$ cat src/rtl/cdb_arbiter_if.sv
// Common data bus arbiter bundle: producer request slices, consumer
// back-pressure/flush, and the registered broadcast bus.
// slave  = arbiter side, master = producers/consumers side.
interface cdb_arbiter_if #(
    parameter int N_REQ      = 3,
    parameter int DATA_WIDTH = 32,
    parameter int ROB_TAG_W  = 4,
    parameter int PREG_W     = 6
);
    localparam int SRC_W = $clog2(N_REQ);

    logic [N_REQ-1:0]            req_valid;
    logic [N_REQ-1:0]            req_ready;
    logic [N_REQ*ROB_TAG_W-1:0]  req_rob_tag;
    logic [N_REQ*PREG_W-1:0]     req_preg;
    logic [N_REQ*DATA_WIDTH-1:0] req_data;
    logic [N_REQ-1:0]            req_wr_reg;
    logic                        cdb_hold;
    logic                        flush;
    logic                        cdb_valid;
    logic [SRC_W-1:0]            cdb_src;
    logic [ROB_TAG_W-1:0]        cdb_rob_tag;
    logic [PREG_W-1:0]           cdb_preg;
    logic [DATA_WIDTH-1:0]       cdb_data;
    logic                        cdb_wr_reg;

    modport slave (
        input  req_valid, req_rob_tag, req_preg, req_data, req_wr_reg,
        input  cdb_hold, flush,
        output req_ready,
        output cdb_valid, cdb_src, cdb_rob_tag, cdb_preg, cdb_data, cdb_wr_reg
    );

    modport master (
        output req_valid, req_rob_tag, req_preg, req_data, req_wr_reg,
        output cdb_hold, flush,
        input  req_ready,
        input  cdb_valid, cdb_src, cdb_rob_tag, cdb_preg, cdb_data, cdb_wr_reg
    );
endinterface

$ cat src/rtl/cdb_arbiter.sv
// Round-robin arbiter for the common data bus. One result per cycle is
// granted combinationally and broadcast from registers the next cycle.
// Optional per-requester conflict counters: define CDB_ARB_PERF_EN.
module cdb_arbiter #(
    parameter int N_REQ      = 3,
    parameter int DATA_WIDTH = 32,
    parameter int ROB_TAG_W  = 4,
    parameter int PREG_W     = 6
) (
    input  logic                  clk,
    input  logic                  rst,
`ifdef CDB_ARB_PERF_EN
    output logic [N_REQ*16-1:0]   perf_conflict,
`endif
    cdb_arbiter_if.slave          bus
);
    localparam int SRC_W = $clog2(N_REQ);

    logic [SRC_W-1:0]      rr_ptr;
    logic [N_REQ-1:0]      grant;
    logic                  found;
    logic [SRC_W:0]        scan;
    logic [SRC_W-1:0]      sel_src;
    logic [SRC_W-1:0]      next_ptr;
    logic [ROB_TAG_W-1:0]  sel_tag;
    logic [PREG_W-1:0]     sel_preg;
    logic [DATA_WIDTH-1:0] sel_data;
    logic                  sel_wr;

    // Search from rr_ptr upward modulo N_REQ; reset, flush and hold block all grants
    always_comb begin
        grant = '0;
        found = 1'b0;
        scan  = '0;
        if (!rst && !bus.flush && !bus.cdb_hold) begin
            for (int unsigned k = 0; k < N_REQ; k++) begin
                scan = {1'b0, rr_ptr} + (SRC_W+1)'(k);
                if (scan >= (SRC_W+1)'(N_REQ)) begin
                    scan = scan - (SRC_W+1)'(N_REQ);
                end
                if (!found && bus.req_valid[scan[SRC_W-1:0]]) begin
                    grant[scan[SRC_W-1:0]] = 1'b1;
                    found = 1'b1;
                end
            end
        end
    end

    assign bus.req_ready = grant;

    // Mux the winning requester's payload; grant is one-hot or zero
    always_comb begin
        sel_src  = '0;
        sel_tag  = '0;
        sel_preg = '0;
        sel_data = '0;
        sel_wr   = 1'b0;
        for (int unsigned k = 0; k < N_REQ; k++) begin
            if (grant[k]) begin
                sel_src  = SRC_W'(k);
                sel_tag  = bus.req_rob_tag[k*ROB_TAG_W +: ROB_TAG_W];
                sel_preg = bus.req_preg[k*PREG_W +: PREG_W];
                sel_data = bus.req_data[k*DATA_WIDTH +: DATA_WIDTH];
                sel_wr   = bus.req_wr_reg[k];
            end
        end
        next_ptr = (sel_src == SRC_W'(N_REQ-1)) ? '0 : sel_src + 1'b1;
    end

    // Broadcast register and pointer; valid is a single-cycle pulse per transfer,
    // payload fields hold their last value when nothing is granted
    always_ff @(posedge clk) begin
        if (rst) begin
            rr_ptr          <= '0;
            bus.cdb_valid   <= 1'b0;
            bus.cdb_src     <= '0;
            bus.cdb_rob_tag <= '0;
            bus.cdb_preg    <= '0;
            bus.cdb_data    <= '0;
            bus.cdb_wr_reg  <= 1'b0;
        end else begin
            bus.cdb_valid <= found;
            if (found) begin
                rr_ptr          <= next_ptr;
                bus.cdb_src     <= sel_src;
                bus.cdb_rob_tag <= sel_tag;
                bus.cdb_preg    <= sel_preg;
                bus.cdb_data    <= sel_data;
                bus.cdb_wr_reg  <= sel_wr;
            end
        end
    end

`ifdef CDB_ARB_PERF_EN
    logic [15:0] conflict_cnt [N_REQ];

    // Saturating count of cycles a requester waited while the bus was not held
    always_ff @(posedge clk) begin
        if (rst) begin
            for (int unsigned k = 0; k < N_REQ; k++) begin
                conflict_cnt[k] <= '0;
            end
        end else begin
            for (int unsigned k = 0; k < N_REQ; k++) begin
                if (bus.req_valid[k] && !grant[k] && !bus.cdb_hold && conflict_cnt[k] != '1) begin
                    conflict_cnt[k] <= conflict_cnt[k] + 1'b1;
                end
            end
        end
    end

    // Flatten the counters onto the perf port
    always_comb begin
        perf_conflict = '0;
        for (int unsigned k = 0; k < N_REQ; k++) begin
            perf_conflict[k*16 +: 16] = conflict_cnt[k];
        end
    end
`endif

endmodule

$ cat src/flat_wrapper.sv
// flat-port wrapper written by rule: the top's interface ports become plain ports
module cdb_arbiter_flat 
#(
    parameter int N_REQ      = 3,
    parameter int DATA_WIDTH = 32,
    parameter int ROB_TAG_W  = 4,
    parameter int PREG_W     = 6
)
  (clk, rst, bus_req_valid, bus_req_rob_tag, bus_req_preg, bus_req_data, bus_req_wr_reg, bus_cdb_hold, bus_flush, bus_req_ready, bus_cdb_valid, bus_cdb_src, bus_cdb_rob_tag, bus_cdb_preg, bus_cdb_data, bus_cdb_wr_reg);
  cdb_arbiter_if #(.N_REQ(N_REQ), .DATA_WIDTH(DATA_WIDTH), .ROB_TAG_W(ROB_TAG_W), .PREG_W(PREG_W)) bus_i ();
  input  logic clk;
  input  logic rst;
  input wire logic [$bits(bus_i.req_valid)-1:0] bus_req_valid;
  input wire logic [$bits(bus_i.req_rob_tag)-1:0] bus_req_rob_tag;
  input wire logic [$bits(bus_i.req_preg)-1:0] bus_req_preg;
  input wire logic [$bits(bus_i.req_data)-1:0] bus_req_data;
  input wire logic [$bits(bus_i.req_wr_reg)-1:0] bus_req_wr_reg;
  input wire logic [$bits(bus_i.cdb_hold)-1:0] bus_cdb_hold;
  input wire logic [$bits(bus_i.flush)-1:0] bus_flush;
  output wire logic [$bits(bus_i.req_ready)-1:0] bus_req_ready;
  output wire logic [$bits(bus_i.cdb_valid)-1:0] bus_cdb_valid;
  output wire logic [$bits(bus_i.cdb_src)-1:0] bus_cdb_src;
  output wire logic [$bits(bus_i.cdb_rob_tag)-1:0] bus_cdb_rob_tag;
  output wire logic [$bits(bus_i.cdb_preg)-1:0] bus_cdb_preg;
  output wire logic [$bits(bus_i.cdb_data)-1:0] bus_cdb_data;
  output wire logic [$bits(bus_i.cdb_wr_reg)-1:0] bus_cdb_wr_reg;
  assign bus_i.req_valid = bus_req_valid;
  assign bus_i.req_rob_tag = bus_req_rob_tag;
  assign bus_i.req_preg = bus_req_preg;
  assign bus_i.req_data = bus_req_data;
  assign bus_i.req_wr_reg = bus_req_wr_reg;
  assign bus_i.cdb_hold = bus_cdb_hold;
  assign bus_i.flush = bus_flush;
  assign bus_req_ready = bus_i.req_ready;
  assign bus_cdb_valid = bus_i.cdb_valid;
  assign bus_cdb_src = bus_i.cdb_src;
  assign bus_cdb_rob_tag = bus_i.cdb_rob_tag;
  assign bus_cdb_preg = bus_i.cdb_preg;
  assign bus_cdb_data = bus_i.cdb_data;
  assign bus_cdb_wr_reg = bus_i.cdb_wr_reg;
  cdb_arbiter #(.N_REQ(N_REQ), .DATA_WIDTH(DATA_WIDTH), .ROB_TAG_W(ROB_TAG_W), .PREG_W(PREG_W)) u_core (.clk(clk), .rst(rst), .bus(bus_i));
endmodule
$ cat config.mk
export PLATFORM = asap7
export DESIGN_NAME = cdb_arbiter_flat
export DESIGN_NICKNAME = d
export VERILOG_FILES = /design/src/rtl/cdb_arbiter_if.sv /design/src/rtl/cdb_arbiter.sv /design/src/flat_wrapper.sv
export SDC_FILE = /design/constraint.sdc
export NUM_CORES = 1
export LEC_CHECK = 0
export ABC_CLOCK_PERIOD_IN_PS = 770
export BUFFER_PORTS_ARGS = -buffer_cell BUFx2_ASAP7_75t_R
export CAP_MARGIN = 20
export CORE_ASPECT_RATIO = 0.8
export CORE_MARGIN = 1.5
export CORE_UTILIZATION = 48
export CORNER = TC
export DETAILED_ROUTE_END_ITERATION = 7
export HOLD_SLACK_MARGIN = 5.0
export PLACE_DENSITY = 0.88
export SKIP_LAST_GASP = 1
export SYNTH_ARGS = -nofsm -noshare
export SYNTH_HDL_FRONTEND = slang
export SYNTH_SLANG_ARGS = --single-unit
$ cat constraint.sdc
# times in ps, capacitances in fF
create_clock -name clk -period 770 [get_ports clk]
set_clock_uncertainty 20 [all_clocks]
set_input_delay 38.5 -clock clk [delete_from_list [all_inputs] [get_ports clk]]
set_output_delay 38.5 -clock clk [all_outputs]
set_load 5 [all_outputs]
==> results of run 1 <==
-- logic make-up (layout without fill, tap and decap cells) --
group,after synthesis,after routing,share of synthesized area
AO/OA/AOI/OAI,105,105,0.367
buffers and inverters,79,380,0.119
AND/OR/NAND/NOR,54,54,0.136
flip-flops,47,47,0.377
-- final timing paths --
check                                              end  slack [ps]  depth (start not counted)
setup / recovery                      bus_req_ready[1]         351                          5
hold / removal    u_core.bus.cdb_data[18]$_SDFFE_PP0P_           9                          4
setup reg to reg  u_core.bus.cdb_data[12]$_SDFFE_PP0P_         363                          8
hold reg to reg   u_core.bus.cdb_data[18]$_SDFFE_PP0P_          53                          2
-- where the power goes --
part,switching [W],internal [W]
Combinational,0.0000265,0.0000311
Clock,0.0000231,0.0000126
Sequential,0.00000288,0.0000777
-- cell usage in the layout (no fill, tap or decap), drive strengths merged, types with 5 or more instances in the layout --
| cell type | count |
|---|---|
| INV | 51 |
| OA21 | 10 |
| DFFHQN | 47 |
| AND2 | 7 |
| AO221 | 36 |
| AND3 | 9 |
| AO21 | 8 |
| AO32 | 36 |
| NAND2 | 36 |
| OA211 | 7 |
| BUF | 329 |
| AO22 | 5 |
-- layer usage --
layer / global-route usage / routed length (um)
M2: 0.204 / 397
M3: 0.217 / 623
M4: 0.0615 / 199
M5: 0.0609 / 121
M6: 0 / 0
M7: 0 / 0
-- final cells by class --
type                            count  area, um2  share of cell area
Clock buffer                        8      0.671              0.0112
Timing Repair Buffer              321       23.4               0.391
Tap cell                           56       1.63              0.0272
Inverter                           51       2.26              0.0376
Sequential cell                    47       13.7               0.228
Multi-Input combinational cell    159       18.3               0.305
-- worst min-delay path, delay by kind of cell --
kind	cells	cell delay (ps)
compound gates	1	18
buf+inv	3	48
-- cells in the mapped netlist --
master	number
INVx3	1
OA21x2	10
INVx1	50
AND3x1	9
AOI221x1	1
OA211x2	7
NAND2x1	36
DFFHQNx1	47
NOR3x2	1
BUFx2	25
BUFx3	3
AND2x2	7
AO32x1	36
AO21x1	8
AO22x1	5
OAI21x1	1
AO221x2	15
OR2x4	1
AOI211x1	1
AO221x1	21
-- per-stage QoR --
step	util	setup slack [ps]
floorplan	-	499
global placement	0.679	416
detailed placement	0.679	406
CTS	0.790	352
global route	0.821	337
finish	0.821	351
-- what timing repair did --
action | in CTS | in global routing
resized for setup | 0 | 0
hold buffers | 102 | 32
endpoints found under the hold margin | 43 | 17
==> metrics.md, run 1 <==
| Metric | Value |
|---|---|
| CP startpoint kind | `flop` |
| Crit path kind | `reg2out` |
| Gr usage total | `0.111` |
| GR Overflow Total | `0` |
| Htree depth | `2` |
| Top delay family on crit path | `compound AO/OA/AOI/OAI gates` |
| Setup TNS | `0 ps` |
| Pre-antenna DRT Iters | `4` |
| First-pass GRT wire length | `1.96 mm` |
| Most area-consuming cells after synthesis | `DFFHQNx1 38%, AO32x1 12%, NAND2x1 8.7%` |
| Core box area | `around 73 um2` |
| Worst r2r src | `u_core.rr_ptr[0]$_SDFFE_PP0P_` |
| Initial Util | `0.498` |
| Crit-path max FO | `35` |
| DRC violations left | `0` |
| Pin count of the biggest net entering global routing | `83` |
| Worst setup EP type | `output pin` |
| Hold_sp | `bus_req_data[50]` |
| Slew Viols, Final | `0` |
| Crit-path cells | `INVx3, AO21x1, AOI221x1, AND2x2, BUFx2` |
| Fmax | `2390 MHz` |
| Fraction of synthesized cell area taken by the top area cell type | `0.377` |
| CTS tree | `done` |
| Netlist Area Pre-Place | `36.4 um2` |
| Biggest register | `u_core.bus.cdb_data` |
| Largest registers | `u_core.bus.cdb_data x32, u_core.bus.cdb_preg x6, u_core.bus.cdb_rob_tag x4` |
| Worst-Skew Late Latency | `about 56 ps` |
| Share of cells above drive strength 1 | `0.633` |
| Status | `finished clean` |
| Maxcap violations | `0` |
| Routability cong. | `0.543` |
| Total wire length | `1.34 mm` |
| Final ANT Viol Nets | `0` |
| Die Wd | `around 13 um` |
| Peak supply drop | `1.35 mV` |
| Syn nets | `between 400 and 500` |
| Worst EP arrival | `~360 ps` |
| # nets final | `721` |
| CTS Buffer Depth | `2` |
| CP bufs+invs | `2` |
| Yosys top cell by area | `DFFHQNx1` |
| Non-Filler Instances | `642` |
| Max reg flops | `32` |
| Clk sinks | `47` |
| Diode count | `0` |
| Syn Area/Cell | `0.128 um2` |
| Die Y | `approximately 11 um` |
| Total design power | `0.000174 W` |
| P&R area growth vs syn | `65.1%` |
| Worst-Margin Slew | `around 230 ps` |
| Flops & latches, synth | `47` |
| Top Ports | `between 150 and 200` |
| 1st-iter DRT viols | `roughly 120` |
| Yosys warnings | `1` |
| Via density | `6.71` |
| Seq/Total Area, Yosys | `0.377` |
| CTS Buf Count | `5` |
| # rows | `28` |
| Relative slew margins | `0.271` |
| Hold Path Class | `in2reg` |
| Final Hold Viols | `0` |
| WP data required | `712 ps` |
| Crit. Startpoint | `u_core.bus.cdb_src[0]$_SDFFE_PP0P_` |
| Hold_ws | `~8.6 ps` |
| CP max stage cell | `AND2x2` |
| Dpl cell area | `49.6 um2` |
| Routed via count | `4308` |
| Cells after Synth | `285` |
| Wire length per cell | `2.09 um` |
| Unrepaired setup endpoints after global routing | `no` |
| Clock Tree Root | `BUFx2` |
| Die area | `137 um2` |
| CP peak stage delay | `77 ps` |
| Leak pwr | `54.1 nW` |
| Post-DP HPWL | `between 800 and 900 um` |
| # setup viols final | `0` |
| Yosys cell types | `20` |
| Port Buf Inserts | `184` |
| Fin crit share | `0.544` |
| Fin area | `60.0 um2` |
| Pwr dens | `2900 mW/mm2` |
| Crit path time final | `419 ps` |
| Vias in the first global route | `4108` |
| Clock transition at path regs | `40 ps` |
| Postcts setup bufs | `0` |
| Placed cells | `500` |
| Fill cells | `313` |
No activity file was read; power rests on OpenSTA's default activity.
==> inputs of run 2 (changes only) <==
Settings changed: ABC_CLOCK_PERIOD_IN_PS 770 to 350, CORE_UTILIZATION 48 to 40, PLACE_DENSITY 0.88 to 0.78.
Clock period 770 ps to 350 ps, I/O delays scaled along.
==> metrics.md, run 2 (synthesis gave the netlist of run 1 again) <==
| Metric | Value |
|---|---|
| Status | `finished clean` |
| Hold Path Class | `in2reg` |
| Top Ports | `roughly 190` |
| Commonest non-fill, non-tap cell in the layout | `BUFx2` |
| Crit path time final | `328 ps` |
| Initial Util | `0.408` |
| Pre-antenna DRT Iters | `4` |
| Fin area | `64.4 um2` |
| WL M4 | `between 200 and 300 um` |
| Final Hold Viols | `0` |
| Clock Tree Root | `BUFx4` |
| Total design power | `slightly above 0.0004 W` |
| CP startpoint kind | `flop` |
| Peak supply drop | `2.90 mV` |
| Pwr dens | `6360 mW/mm2` |
| Total wire length | `1.48 mm` |
| Htree depth | `2` |
| Clk sinks | `47` |
| Maxcap violations | `0` |
| Port Buf Inserts | `184` |
| # nets final | `slightly below 800` |
| CTS Buffer Depth | `2` |
| 1st-iter DRT viols | `133` |
| Die Wd | `13.7 um` |
| Pin count of the biggest net entering global routing | `54` |
| Clock transition at path regs | `27 ps` |
| Unrepaired setup endpoints after global routing | `no` |
| CTS tree | `done` |
| Non-Filler Instances | `700` |
| DRC violations left | `0` |
| Most frequent cells in the layout | `367 x BUFx2, 50 x INVx1, 47 x DFFHQNx1, 36 x NAND2x1, 36 x AO32x1` |
| Die Y | `11.5 um` |
| Worst setup EP type | `output pin` |
| Dpl cell area | `50.1 um2` |
| Routability cong. | `0.546` |
| Vias in the first global route | `4059` |
| Routed via count | `4536` |
| Placed cells | `between 500 and 600` |
| Core box area | `around 90 um2` |
| GR Overflow Total | `0` |
| # rows | `31` |
| First-pass GRT wire length | `2.01 mm` |
| Slew Viols, Final | `0` |
| P&R area growth vs syn | `77.2%` |
| Final ANT Viol Nets | `0` |
| Via density | `6.48` |
| Relative slew margins | `0.567` |
| Fmax | `3050 MHz` |
| Wire length per cell | `2.11 um` |
| Worst-Skew Late Latency | `56 ps` |
| Worst EP arrival | `290 ps` |
| Largest registers | `u_core.bus.cdb_data x32, u_core.bus.cdb_preg x6, u_core.bus.cdb_rob_tag x4` |
| CTS Buf Count | `5` |
| Share of cells above drive strength 1 | `0.663` |
| Die area | `between 150 and 200 um2` |
| Diode count | `0` |
| Max reg flops | `32` |
| Fin crit share | `0.936` |
| M2 wire length | `453 um` |
| Crit-path max FO | `22` |
| Biggest register | `u_core.bus.cdb_data` |
| WP data required | `313 ps` |
| # setup viols final | `0` |
| Worst-Margin Slew | `between 100 and 150 ps` |
| Setup TNS | `0 ps` |
| Crit path kind | `reg2out` |
| Leak pwr | `about 60 nW` |
| Gr usage total | `0.0985` |
| M3 wire length | `~660 um` |
| Post-DP HPWL | `893 um` |
==> run 2: cell types whose count changed in the layout (fill, tap and decap cells not counted) <==
cell | before | now
BUFx3 | 3 | 5
AND2x4 | 0 | 1
BUFx4f | 2 | 0
OA21x2 | 10 | 11
BUFx2 | 324 | 367
BUFx4 | 0 | 5
BUFx6f | 0 | 2
AND2x2 | 7 | 6
BUFx10 | 0 | 1
==> run 2: final timing paths <==
path                                           start                                   end  slack, ps  cells past startpoint
hold / removal                      bus_req_data[87]  u_core.bus.cdb_data[23]$_SDFFE_PP0P_          4                      4
setup / recovery       u_core.rr_ptr[0]$_SDFFE_PP0P_                      bus_req_ready[2]         22                      5
setup reg to reg       u_core.rr_ptr[0]$_SDFFE_PP0P_    u_core.bus.cdb_wr_reg$_SDFFE_PP0P_         25                      9
hold reg to reg   u_core.bus.cdb_src[1]$_SDFFE_PP0P_    u_core.bus.cdb_src[1]$_SDFFE_PP0P_         66                      3
==> run 2: worst max-delay path, cell delays in order, from the launching register on <==
cell and delay, ps:
DFFHQNx1 65, INVx1 22, AND3x1 32, OA21x2 53, AND2x2 31, BUFx2 28
==> run 2: per-layer routing <==
layer / part of all wire / track usage
M7: 0 / 0
M6: 0 / 0
M5: 0.057 / 0.0279
M4: 0.19 / 0.0659
M3: 0.45 / 0.183
M2: 0.31 / 0.208
==> run 2: where the power goes <==
group,switching (W),internal (W),leakage [nW]
clock,0.0000504,0.0000435,1.04
combinational,0.0000620,0.0000758,48.1
sequential,0.00000638,0.000171,10.5
==> run 2: repair_timing <==
item / 4_1_cts / 5_1_grt
cloned: 1 / 0
pin swaps: 0 / 0
endpoints found under the hold margin: 44 / 34
resized for setup: 0 / 1
setup buffers: 1 / 0
endpoints found under the setup margin: 2 / 1
hold buffers: 107 / 74
==> run 2: metrics by stage <==
step	hold WS, ps	util	setup WS [ps]
2_1_floorplan	4.13	-	79.5
6_report	3.96	0.724	22.4
3_5_place_dp	20.9	0.563	48.5
4_1_cts	-25.4	0.663	8.07
5_1_grt	4.95	0.724	12.5
3_3_place_gp	20.7	0.563	53.7
==> run 2: area by class of cell <==
type                            count  area [um2]
Clock buffer                        8       0.860
Fill cell                         393        24.6
Inverter                           51        2.26
Multi-Input combinational cell    160        18.5
Sequential cell                    47        13.7
Tap cell                           62        1.81
Timing Repair Buffer              372        27.3
==> inputs of run 3 (changes only) <==
Settings changed: ABC_AREA set to 1, CORE_UTILIZATION 40 to 44.
==> metrics.md, run 3 <==
| Metric | Value |
|---|---|
| Status | `finished with violations` |
| Failing checks | `setup timing` |
| Leak pwr | `86.7 nW` |
| Post-DP HPWL | `1.12 mm` |
| Worst-Skew Late Latency | `between 50 and 60 ps` |
| GR Overflow Total | `0` |
| # rows | `35` |
| Htree depth | `2` |
| Top delay family on crit path | `simple AND/OR/NAND/NOR gates` |
| Syn nets | `647` |
| Fmax | `2650 MHz` |
| Fill cells | `463` |
| Worst EP arrival | `401 ps` |
| Routability cong. | `0.591` |
| Setup TNS | `-446 ps` |
| CP peak stage delay | `84 ps` |
| Setup ws final | `-26.8 ps` |
| Unrepaired setup endpoints after global routing | `yes` |
| Synth top cells by count | `138 x INVx1, 110 x NOR2x1, 60 x AOI21x1, 47 x DFFHQNx1, 39 x AO21x1` |
| # nets final | `approximately 1100` |
| Worst path most repeated cell | `NOR2x1` |
| Seq/Total Area, Yosys | `0.267` |
| Core box area | `114 um2` |
| Fraction of synthesized cell area taken by the top area cell type | `0.267` |
| Most common cell in the synthesized netlist | `INVx1` |
| Vias in the first global route | `5682` |
| Fin crit share | `1.08` |
| Crit path time final | `about 380 ps` |
| Via density | `5.93` |
| CP Depth | `12` |
| R2R Path End | `u_core.bus.cdb_data[28]$_SDFFE_PP0P_` |
| FF/Latch Area | `13.7 um2` |
| # setup viols final | `40` |
| Yosys top cell by area | `DFFHQNx1` |
| CP bufs+invs | `3` |
| Crit-path cells | `BUFx3, NOR3x1, NOR2x1, NAND2x1, NAND2x1, BUFx3, OAI21x1, NOR2x1, BUFx4f, OAI21x1, NOR2x1, AOI21x1` |
| Flops & latches, synth | `47` |
| Setup WS pre-CTS | `-8.68 ps` |
| P&R area growth vs syn | `79.4%` |
| Final Hold Viols | `0` |
| Top Ports | `185` |
| Pin count of the biggest net entering global routing | `47` |
| Worst-Margin Slew | `140 ps` |
| Routed via count | `between 6000 and 7000` |
| Hold_sp | `bus_req_data[31]` |
| Die area | `about 190 um2` |
| Hold Path Class | `in2reg` |
| Most frequent cells in the layout | `483 x BUFx2, 137 x INVx1, 103 x NOR2x1, 60 x AOI21x1, 46 x DFFHQNx1` |
| Worst r2r src | `u_core.rr_ptr[0]$_SDFFE_PP0P_` |
| CTS Buf Count | `5` |
| Slew Viols, Final | `0` |
| First-pass GRT wire length | `2.73 mm` |
| Worst setup EP type | `flop` |
| Ys flop type | `DFFHQNx1` |
| 1st-iter DRT viols | `between 100 and 150` |
| Clock transition at path regs | `28 ps` |
| Ys async rst share | `0` |
| DRC violations left | `0` |
| CP max stage cell | `DFFHQNx2` |
| Clock Tree Root | `BUFx4` |
| Yosys warnings | `1` |
| Max reg flops | `32` |
| Die Wd | `~15 um` |
| Worst r2r path cells | `12` |
| Diode count | `0` |
| Hold Crit Depth | `7` |
| Pre-antenna DRT Iters | `4` |
| Clk sinks | `47` |
| CTS tree | `done` |
| CP startpoint kind | `flop` |
| R2R Setup Slk | `-27 ps` |
| Most area-consuming cells after synthesis | `DFFHQNx1 27%, NOR2x1 19%, AOI21x1 14%` |
| Initial Util | `0.452` |
| Multi-input combinational cell area | `a little under 30 um2` |
| Die Y | `between 10 and 15 um` |
| Relative slew margins | `0.564` |
| Worst hold endpoint | `u_core.bus.cdb_data[31]$_SDFFE_PP0P_` |
| Netlist Area Pre-Place | `roughly 51 um2` |
| Largest registers | `u_core.bus.cdb_data x32, u_core.bus.cdb_preg x6, u_core.bus.cdb_rob_tag x4` |
| Final ANT Viol Nets | `0` |
| Gr usage total | `0.110` |
| Syn Area/Cell | `0.101 um2` |
| Hold_ws | `7.97 ps` |
| Port Buf Inserts | `184` |
| Crit path kind | `reg2reg` |
| Pwr dens | `between 4000 and 5000 mW/mm2` |
| Cells after Synth | `about 510` |
| Commonest non-fill, non-tap cell in the layout | `BUFx2` |
| Crit-path max FO | `11` |
| Peak supply drop | `2.47 mV` |
| Share of cells above drive strength 1 | `0.541` |
| CTS Buffer Depth | `2` |
| Wire length per cell | `2.00 um` |
| Maxcap violations | `0` |
| Biggest register | `u_core.bus.cdb_data` |
| WP data required | `374 ps` |
| Total wire length | `2.16 mm` |
| Yosys cell types | `21` |
-- run 3: cell count changes after synthesis, moves of 21 or more --
cell	delta
INVx1	+88
NOR2x1	+110
AO21x1	+31
AO221x1	-21
AOI21x1	+60
AO32x1	-36
OAI21x1	+34
-- run 3: where the power goes --
group	total (W)	internal [W]	switching, W
clock network	0.0000980	0.0000444	0.0000536
logic	0.000181	0.0000924	0.0000883
registers	0.000173	0.000168	0.00000478
total	0.000452	0.000305	0.000147
-- run 3: worst max-delay path by stage --
stage                                       start                                   end  slack (ps)
5_1_grt             u_core.rr_ptr[0]$_SDFFE_PP0P_  u_core.bus.cdb_data[28]$_SDFFE_PP0P_         -34
3_3_place_gp        u_core.rr_ptr[0]$_SDFFE_PP0P_   u_core.bus.cdb_preg[2]$_SDFFE_PP0P_         0.6
2_1_floorplan  u_core.bus.cdb_src[0]$_SDFFE_PP0P_                      bus_req_ready[1]          13
4_1_cts             u_core.rr_ptr[0]$_SDFFE_PP0P_                      bus_req_ready[0]         -18
6_report            u_core.rr_ptr[0]$_SDFFE_PP0P_  u_core.bus.cdb_data[28]$_SDFFE_PP0P_         -27
3_5_place_dp        u_core.rr_ptr[0]$_SDFFE_PP0P_   u_core.bus.cdb_data[3]$_SDFFE_PP0P_          -9
-- run 3: worst min-delay path, cell delays in order --
cell and delay [ps]:
BUFx2 15, BUFx2 17, BUFx2 17, INVx1 8
OAI21x1 9, NOR2x1 10, AOI21x1 9
-- run 3: what timing repair did --
item	in CTS	in global routing
setup endpoints to repair	38	46
resized for setup	25	18
hold buffers	157	144
endpoints found under the hold margin	43	43
pin swaps	8	7
setup buffers	12	2
cloned	3	0
-- run 3: layout make-up --
| type | instances | share of cell area |
|---|---|---|
| multi-input combinational | 294 | 0.323 |
| clock buffer | 7 | 0.00902 |
| timing repair buffer | 515 | 0.425 |
| tap | 70 | 0.0221 |
| inverter | 143 | 0.0707 |
| clock inverter | 1 | 0.000791 |
| timing repair inverter | 1 | 0.000791 |
| sequential | 47 | 0.149 |
-- run 3: layer usage --
metal | GRT usage | vias up | wire, um
M7 | 0 | - | 5
M2 | 0.217 | 3152 | 635
M4 | 0.0486 | 147 | 256
M6 | 0 | 2 | 0
M3 | 0.230 | 590 | 1110
M1 | - | 2502 | -
M5 | 0.0373 | 2 | 151
-- run 3: per-stage QoR --
step	utilization	power (W)	cell area (um2)	instances
6_report	0.810	0.000452	92.2	1078
5_1_grt	0.810	0.000463	92.2	1078
4_1_cts	0.709	0.000417	80.6	932
3_5_place_dp	0.580	0.000291	66.0	752
3_3_place_gp	0.580	0.000290	66.0	752
2_1_floorplan	-	0.000248	51.4	511
-- run 3: logic make-up after synthesis --
logic type      Yosys count  share of synthesized area
compound gates          135                      0.284
buf+inv                 170                      0.170
flops                    47                      0.267
simple gates            159                      0.279
